==> src/rtl/receiver.sv <==
// UART receive path: 2-flop synchroniser, 16x oversampled deserialiser (5-8 data bits, 1/2 stop),
// first-word-fall-through RX FIFO, framing/overrun flags and line-held-low config request detect.
module receiver #(
  parameter int CLK_FREQ_HZ    = 100_000_000,
  parameter int CFG_REQ_CYCLES = CLK_FREQ_HZ / 100,
  parameter int RX_FIFO_DEPTH  = 64
) (
  input  logic       clk_i,
  input  logic       rst_n_i,
  input  logic       ov_baud_rt_i,
  input  logic       rx_i,
  input  logic       rx_fifo_read_i,
  input  logic [1:0] data_width_i,
  input  logic [1:0] stop_bits_number_i,
  output logic [7:0] data_rx_o,
  output logic       rx_done_o,
  output logic       rx_fifo_empty_o,
  output logic       rx_fifo_full_o,
  output logic       frame_error_o,
  output logic       overrun_error_o,
  output logic       config_req_slv_o,
  output logic [2:0] fsm_state_o
);

  localparam int AW = $clog2(RX_FIFO_DEPTH);
  localparam int LW = $clog2(CFG_REQ_CYCLES + 1);

  typedef enum logic [2:0] {
    IDLE     = 3'd0,
    START    = 3'd1,
    DATA     = 3'd2,
    STOP     = 3'd3,
    CFG_WAIT = 3'd4
  } state_t;

  state_t        state;
  logic          sync1, rx_s, rx_p;
  logic [LW-1:0] lc;
  logic [3:0]    cnt;
  logic [2:0]    bc;
  logic [7:0]    sr;
  logic          second_stop;

  logic [7:0]    mem [RX_FIFO_DEPTH];
  logic [AW-1:0] wr_ptr, rd_ptr, rd_nxt;
  logic [AW:0]   count;

  logic          cfg_hit, stop_sample, last_stop, push_ok, fifo_wr, fifo_rd;
  logic          fifo_empty, fifo_full;
  logic [2:0]    nbits_m1;
  logic [7:0]    word;

  always_ff @(posedge clk_i or negedge rst_n_i) begin
    if (!rst_n_i) begin
      sync1 <= 1'b1;
      rx_s  <= 1'b1;
      rx_p  <= 1'b1;
    end else begin
      sync1 <= rx_i;
      rx_s  <= sync1;
      rx_p  <= rx_s;
    end
  end

  // Low-cycle counter saturates so a line held low fires the request only once.
  always_ff @(posedge clk_i or negedge rst_n_i) begin
    if (!rst_n_i) begin
      lc <= '0;
    end else if (rx_s) begin
      lc <= '0;
    end else if (lc != LW'(CFG_REQ_CYCLES)) begin
      lc <= lc + 1'b1;
    end
  end

  assign cfg_hit     = !rx_s && (lc == LW'(CFG_REQ_CYCLES - 1));
  assign nbits_m1    = {1'b1, data_width_i};
  assign stop_sample = (state == STOP) && ov_baud_rt_i && (cnt == 4'd15);
  assign last_stop   = (stop_bits_number_i != 2'b01) || second_stop;
  assign push_ok     = stop_sample && rx_s && last_stop && !cfg_hit;
  assign fifo_empty  = (count == '0);
  assign fifo_full   = (count == (AW+1)'(RX_FIFO_DEPTH));
  assign fifo_wr     = push_ok && !fifo_full;

  always_comb begin
    word = sr;
    case (data_width_i)
      2'b00:   word = sr >> 3;
      2'b01:   word = sr >> 2;
      2'b10:   word = sr >> 1;
      default: word = sr;
    endcase
  end

  always_ff @(posedge clk_i or negedge rst_n_i) begin
    if (!rst_n_i) begin
      state            <= IDLE;
      cnt              <= 4'd0;
      bc               <= 3'd0;
      sr               <= 8'd0;
      second_stop      <= 1'b0;
      rx_done_o        <= 1'b0;
      frame_error_o    <= 1'b0;
      overrun_error_o  <= 1'b0;
      config_req_slv_o <= 1'b0;
    end else begin
      rx_done_o        <= fifo_wr;
      overrun_error_o  <= push_ok && fifo_full;
      frame_error_o    <= 1'b0;
      config_req_slv_o <= 1'b0;
      if (cfg_hit) begin
        config_req_slv_o <= 1'b1;
        state            <= CFG_WAIT;
        cnt              <= 4'd0;
      end else begin
        case (state)
          IDLE: begin
            if (!rx_s && rx_p) begin
              state       <= START;
              cnt         <= 4'd0;
              bc          <= 3'd0;
              second_stop <= 1'b0;
            end
          end
          START: begin
            if (ov_baud_rt_i) begin
              if (cnt == 4'd7) begin
                cnt   <= 4'd0;
                state <= rx_s ? IDLE : DATA;
              end else begin
                cnt <= cnt + 4'd1;
              end
            end
          end
          DATA: begin
            if (ov_baud_rt_i) begin
              cnt <= cnt + 4'd1;
              if (cnt == 4'd15) begin
                sr <= {rx_s, sr[7:1]};
                bc <= bc + 3'd1;
                if (bc == nbits_m1) state <= STOP;
              end
            end
          end
          STOP: begin
            if (ov_baud_rt_i) begin
              cnt <= cnt + 4'd1;
              if (cnt == 4'd15) begin
                if (!rx_s) begin
                  frame_error_o <= 1'b1;
                  state         <= IDLE;
                end else if (!last_stop) begin
                  second_stop <= 1'b1;
                end else begin
                  state <= IDLE;
                end
              end
            end
          end
          CFG_WAIT: begin
            if (rx_s) state <= IDLE;
          end
          default: state <= IDLE;
        endcase
      end
    end
  end

  // Read handshake: rx_fifo_read_i pops only while !rx_fifo_empty_o; data_rx_o is valid while !empty.
  assign fifo_rd = rx_fifo_read_i && !fifo_empty;
  assign rd_nxt  = rd_ptr + 1'b1;

  always_ff @(posedge clk_i) begin
    if (fifo_wr) mem[wr_ptr] <= word;
  end

  always_ff @(posedge clk_i or negedge rst_n_i) begin
    if (!rst_n_i) begin
      wr_ptr    <= '0;
      rd_ptr    <= '0;
      count     <= '0;
      data_rx_o <= 8'd0;
    end else begin
      if (fifo_wr) wr_ptr <= wr_ptr + 1'b1;
      if (fifo_rd) rd_ptr <= rd_nxt;
      case ({fifo_wr, fifo_rd})
        2'b10:   count <= count + 1'b1;
        2'b01:   count <= count - 1'b1;
        default: count <= count;
      endcase
      if (fifo_rd) begin
        if (count > (AW+1)'(1)) data_rx_o <= mem[rd_nxt];
        else if (fifo_wr)      data_rx_o <= word;
      end else if (fifo_wr && fifo_empty) begin
        data_rx_o <= word;
      end
    end
  end

  assign rx_fifo_empty_o = fifo_empty;
  assign rx_fifo_full_o  = fifo_full;
  assign fsm_state_o     = state;

endmodule
==> config.mk <==
export PLATFORM = asap7
export DESIGN_NAME = receiver
export DESIGN_NICKNAME = d
export VERILOG_FILES = /design/src/rtl/receiver.sv
export SDC_FILE = /design/constraint.sdc
export NUM_CORES = 1
export LEC_CHECK = 0
export ABC_CLOCK_PERIOD_IN_PS = 1220
export BUFFER_PORTS_ARGS = -buffer_cell BUFx4_ASAP7_75t_R
export CORE_ASPECT_RATIO = 1.75
export CORE_MARGIN = 2
export CORE_UTILIZATION = 50
export CORNER = WC
export DETAILED_ROUTE_END_ITERATION = 7
export PLACE_DENSITY_LB_ADDON = 0.25
export SLEW_MARGIN = 10
export SYNTH_ARGS = -nofsm -noshare
export SYNTH_HDL_FRONTEND = slang
export SYNTH_SLANG_ARGS = --single-unit
==> constraint.sdc <==
# times in ps, capacitances in fF
create_clock -name clk_i -period 1220 [get_ports clk_i]
set_clock_uncertainty 15 [all_clocks]
set_input_delay 244 -clock clk_i [delete_from_list [all_inputs] [get_ports clk_i]]
set_output_delay 244 -clock clk_i [all_outputs]
set_load 1 [all_outputs]
Yosys cells after proc, flatten, opt, wreduce, memory -nomap -nowiden
Memory sizes are Yosys's and may differ from the RTL's.
Cells that the tools add are included.
{"block": "totals", "wordCells": 139, "input_bits": 9, "mem_bits_rw": 512, "reg_bits": 73, "output_inout_bits": 17, "mem_count": 1}
{"memory": "mem", "depth": 64, "width": 8, "rd": 1, "rd_clocked_by_memory_dff": 0, "wr": 1, "line": "44", "text": "logic [7:0] mem [RX_FIFO_DEPTH];"}
{"block": "op_classes", "add_sub_neg": 7, "reduce_logical": 32, "mux": 46, "n_lt_le_gt_ge": 1, "bitwise_logic": 1, "n_eq_ne": 34}
{"op": "3-bit two-way mux", "count": 15}
{"op": "20-bit two-way mux", "count": 2}
{"op": "8-bit two-way mux", "count": 4}
{"op": "3-bit inequality test, second input constant", "count": 8}
{"op": "8-bit one-hot mux with 3 select lines", "count": 1}
{"op": "20-bit by 1-bit adder with 20-bit output, second input constant", "count": 1}
{"op": "20-bit equality test, second input constant", "count": 1}
{"op": "4-bit two-way mux", "count": 5}
{"op": "20-bit inequality test, second input constant", "count": 1}
{"op": "3-bit one-hot mux with 5 select lines", "count": 1}
{"op": "7-bit one-hot mux with 2 select lines", "count": 1}
{"op": "1-bit two-way mux", "count": 13}
{"op": "6-bit by 1-bit adder with 6-bit output, second input constant", "count": 2}
{"op": "2-bit inequality test, second input constant", "count": 6}
{"op": "4-bit one-hot mux with 3 select lines", "count": 1}
{"op": "1-bit logical AND", "count": 11}
{"op": "10-bit AND reduction", "count": 1}
{"op": "2-bit nonzero test", "count": 5}
{"op": "4-bit AND reduction", "count": 2}
{"op": "7-bit by 1-bit adder with 7-bit output, second input constant", "count": 1}
{"op": "7-bit equality test, second input constant", "count": 1}
{"op": "7-bit by 1-bit greater-than comparator with 1-bit output, second input constant", "count": 1}
{"op": "7-bit zero test", "count": 1}
{"op": "7-bit AND reduction", "count": 1}
{"op": "other kinds (27)", "count": 35}

Depth between registers and ports, before layout
{"block": "logic_depth", "ltp_word": 10, "depth_mapped": 12, "ltp_nobuf": 9}

Worst setup path before layout
Ideal clock, no wire load.
{"block": "synth_path", "path_kind": "input-to-reg", "startpoint": "in ov_baud_rt_i", "endpoint": "mem mem[62][5]", "slack_ps": 501.6, "arrival_ps": 675.0, "required_time_ps": 1176.6, "n_path_buf": 3, "setup_time_ps": 28.4, "cell_stages": 11, "path_cell_list": "INVx1 NOR2x1 OA211x2 NAND2x1 BUFx2 OR4x1 OR2x2 BUFx2 BUFx2 NAND2x1 OA21x2"}
{"block": "synth_between", "elab_chain_cells": 8}
{"element": "start: declaration", "line": "10", "text": "input logic ov_baud_rt_i,"}
{"element": "1-bit logical AND (2 in a row)", "line": "78", "text": "assign stop_sample = (state == STOP) && ov_baud_rt_i && (cnt == 4'd15);"}
{"element": "1-bit logical AND (3 in a row)", "line": "80", "text": "assign push_ok = stop_sample && rx_s && last_stop && !cfg_hit;"}
{"element": "1-bit logical AND", "line": "83", "text": "assign fifo_wr = push_ok && !fifo_full;"}
{"element": "1-bit two-way mux", "line": "174", "text": "if (fifo_wr) mem[wr_ptr] <= word;"}
{"element": "1-bit two-way mux (not written as such)", "line": "174"}
{"element": "end: declaration", "line": "44"}
No other way between the ends.

Worst setup path after layout
{"block": "layout_path", "startpoint": "reg rd_ptr[1]", "endpoint": "reg data_rx_o[7]"}
{"block": "layout_between", "elab_chain_cells": 4}
{"element": "start: declaration", "line": "45", "text": "logic [AW-1:0] wr_ptr, rd_ptr, rd_nxt;"}
{"element": "start signal: assignment", "line": "185", "text": "if (fifo_rd) rd_ptr <= rd_nxt;"}
{"element": "6-bit by 1-bit adder with 6-bit output", "line": "171", "text": "assign rd_nxt = rd_ptr + 1'b1;"}
{"element": "memory 64 x 8 bit"}
{"element": "8-bit two-way mux", "line": "192", "text": "if (count > (AW+1)'(1)) data_rx_o <= mem[rd_nxt];"}
{"element": "8-bit two-way mux", "line": "191", "text": "if (fifo_rd) begin"}
{"element": "end signal: assignment", "line": "192"}
{"element": "end signal: assignment", "line": "193", "text": "else if (fifo_wr) data_rx_o <= word;"}
{"element": "end signal: assignment", "line": "195", "text": "data_rx_o <= word;"}
{"element": "end: declaration", "line": "15", "text": "output logic [7:0] data_rx_o,"}
No other way between the ends.
A chain may end at the register's enable or synchronous reset.

==> results.sh <==
export IMPL_status="finished clean"
export IMPL_start_util=0.506
export IMPL_p_clk_frac=0.232
export IMPL_tritoncts="built"
export IMPL_worstSetupStartpointType="flip-flop"
export IMPL_totalWireLength_mm=9.88
export IMPL_layout_min_cycle_time_ps=830
export IMPL_sw_frac_of_total=0.369
export IMPL_portBuffers=25
export IMPL_vias=27300
export IMPL_min_from="sync1$_DFF_PN1_"
export IMPL_finalCritPeriodShare=0.680
export IMPL_grt_overflow_total=0
export IMPL_rows=138
export IMPL_clock_path_buffers=3
export IMPL_path_clk_slew_ps=27
export IMPL_die_area_mm2=0.00106
export IMPL_async_flop_share=0.125
export IMPL_grt_pass1_vias=24100
export IMPL_required_ps=1335
export IMPL_hold_violations=0
export IMPL_die_y_um=41.6
export IMPL_drt_first_pass_iters=4
export IMPL_m3WireLength_mm=5.57
export IMPL_cts_sinks=585
export IMPL_finalSetupViolCount=0
export IMPL_syn_inst=2985
export IMPL_area_delta_synth_final_pct=2.05
export IMPL_synth_area_leaders="DFFHQNx1, OA21x2, NAND2x1"
export IMPL_grt_first_pass_wirelength_mm=14.4
export IMPL_worstHoldPathType="reg2reg"
export IMPL_p_leak_nw=5460
export IMPL_first_iter_violations=615
export IMPL_root_buffer="BUFx8"
export IMPL_end_kind="flip-flop"
export IMPL_utilization=0.516
export IMPL_cts_max_level=1
export IMPL_cts_buffers=29
export IMPL_cts_setup_buffers=0
export IMPL_avgSynthCellArea_um2=0.135
export IMPL_worstPathMaxFanout=87
export IMPL_rrSetupSlack_ps=390
export IMPL_drcViolationCount=0
export IMPL_synth_top_flop_cell="DFFHQNx1"
export IMPL_postLayoutCellArea_um2=411
export IMPL_intPower_w=0.000857
export IMPL_tns_ps=0
export IMPL_slew_violations=0
export IMPL_ys_types=39
export IMPL_yosys_warnings=1
export IMPL_worst_pin_slew_ps=277
export IMPL_r2r_end="data_rx_o[7]$_DFFE_PN0P_"
export IMPL_nFillCells=3880
export IMPL_worstRegToRegCells=9
export IMPL_synth_seq_cells=585
export IMPL_drive_above_1_share=0.365
export IMPL_p_total_w=0.00137
export IMPL_p_per_area_mw_per_mm2=3320
export IMPL_wl_m4_um=763
export IMPL_m2_length_mm=3.28
export IMPL_fmax_ghz=1.21
export IMPL_nets=2862
export IMPL_holdPathStages=1
export IMPL_ant_nets=0
export IMPL_arrival_ps=944
export IMPL_criticalPathCategory="reg2reg"
export IMPL_grt_util_all_layers=0.108
export IMPL_rsz0062_at_grt="no"
export IMPL_r2r_start="rd_ptr[1]$_DFFE_PN0P_"
export IMPL_wire_per_inst_um=3.13
export IMPL_clk_latency_ps=149
export IMPL_drt_vias_per_instance=8.65
export IMPL_cts_resized=0
export IMPL_synth_seq_area_share=0.439
export IMPL_peakVddDrop_mv=1.67
export IMPL_p_switching_w=0.000503
export IMPL_core_area_um2=797
export IMPL_cts_hold_fix_buffers=0
export IMPL_combPwrFrac=0.407
export IMPL_num_io_pins=26
export IMPL_dpl_cell_area_um2=398
export IMPL_syn_cell_area_um2=403
export IMPL_gp_congestion=0.612
export IMPL_die_x_um=25.5
export IMPL_hold_end="rx_s$_DFF_PN1_"
export IMPL_slew_headroom=0.136
export IMPL_pwr_share_seq=0.361
export IMPL_synth_top_cell_by_area="DFFHQNx1"
export IMPL_diodes=0
export IMPL_dpl_hpwl_mm=6.43
export IMPL_cap_violations=0
export IMPL_grt_max_degree=88
export IMPL_post_synth_top_area_fraction=0.370
==> synthesized netlist by cell type (all sizes together) (16+ instances only) <==
library cell	n
OA21	624
NAND2	584
DFFHQN	512
BUF	287
AO21	145
INV	95
AND2	86
OR2	82
OR3	75
DFFASRHQN	73
OA211	67
AND3	50
AO32	44
AO22	34
AO221	31
NOR2	31
XNOR2	21
AOI21	19
AND4	18
OA22	17
OA222	16
OR4	16
==> routing by layer <==
| metal | up-vias | global-route usage | share of wire |
|---|---|---|---|
| M2 | 15600 | 0.220 | 0.33 |
| M6 | 0 | 0 | 0 |
| M7 | - | 0 | 0 |
| M5 | 0 | 0.0202 | 0.026 |
| M1 | 9894 | - | - |
| M3 | 1595 | 0.262 | 0.56 |
| M4 | 144 | 0.0133 | 0.077 |
==> cell families (layout without fill, tap and decap cells) <==
kind of cell / after synthesis / after routing / synth area share
simple gates: 955 / 955 / 0.210
buf+inv: 382 / 200 / 0.0623
xor+xnor: 25 / 25 / 0.00999
other cells: 1 / 73 / 0.000109
compound gates: 1037 / 1037 / 0.279
flops: 585 / 585 / 0.439
==> flip-flops by register name (all words and copies together) (netlist names), 3 cells and up <==
name,count
lc,20
mem,512
rd_ptr,6
fsm_state_o,3
count,7
cnt,4
bc,3
data_rx_o,8
wr_ptr,6
sr,8
==> per-stage QoR <==
stage	hold slack [ps]	cells	worst slack, ps
floorplan	52.2	3057	502
global placement	55.4	3098	385
detailed placement	55.9	3098	386
CTS	56.9	3151	415
global route	59.1	3151	392
finish	57.3	3151	390
==> power groups by stage <==
stage               clock network [W]  logic (W)  registers [W]
global placement                    0   0.000544       0.000507
global route                 0.000331   0.000568       0.000494
detailed placement                  0   0.000547       0.000507
floorplan                           0   0.000443       0.000497
CTS                          0.000317   0.000548       0.000493
finish                       0.000317   0.000555       0.000493
==> area by class of cell <==
cell class                      instances  area [µm²]  area share
Multi-Input combinational cell       2017         201       0.489
Tie cell                               73        3.19     0.00776
Inverter                               95        4.23      0.0103
Clock inverter                         11        1.15     0.00280
Clock buffer                           42        11.7      0.0284
Timing Repair Buffer                   52        5.04      0.0123
Sequential cell                       585         177       0.430
Tap cell                              276        8.05      0.0196
==> worst max-delay path by stage <==
stage / to / startpoint / slack [ps] / cells after the start
2_1_floorplan: mem[62][5]$_DFFE_PP_ / ov_baud_rt_i / 502 / 11
3_5_place_dp: mem[43][7]$_DFFE_PP_ / ov_baud_rt_i / 386 / 9
5_1_grt: data_rx_o[2]$_DFFE_PN0P_ / rd_ptr[2]$_DFFE_PN0P_ / 392 / 8
4_1_cts: data_rx_o[7]$_DFFE_PN0P_ / rd_ptr[2]$_DFFE_PN0P_ / 415 / 9
6_report: data_rx_o[7]$_DFFE_PN0P_ / rd_ptr[1]$_DFFE_PN0P_ / 390 / 9
3_3_place_gp: mem[43][7]$_DFFE_PP_ / ov_baud_rt_i / 385 / 9
==> placed cells by master, fill, tap and decap left out, types with 13 or more instances in the layout <==
cell type,netlist,routed
AND2x2,86,86
AND3x1,50,50
AND4x1,18,18
AO21x1,145,139
AO221x1,31,31
AO222x2,13,13
AO22x1,34,34
AO32x1,44,44
AOI21x1,19,19
BUFx16f,0,26
BUFx2,284,13
BUFx4,0,25
DFFASRHQNx1,73,73
DFFHQNx1,512,512
INVx1,95,92
NAND2x1,584,584
NOR2x1,31,31
OA211x2,67,67
OA21x2,624,624
OA222x2,16,16
OA22x2,17,17
OR2x2,82,82
OR3x1,75,75
OR4x1,16,16
TIEHIx1,1,73
XNOR2x2,20,20
==> critical path, cell delays in order (launching register included) <==
cell and delay, ps:
DFFASRHQNx1 137, BUFx6f 70, NAND2x1 52, BUFx2 131
OA222x2 101, AOI211x1 38, OR3x1 61, OA211x2 57
AO21x1 37, OA211x2 49
No activity file was read; power rests on OpenSTA's default activity.
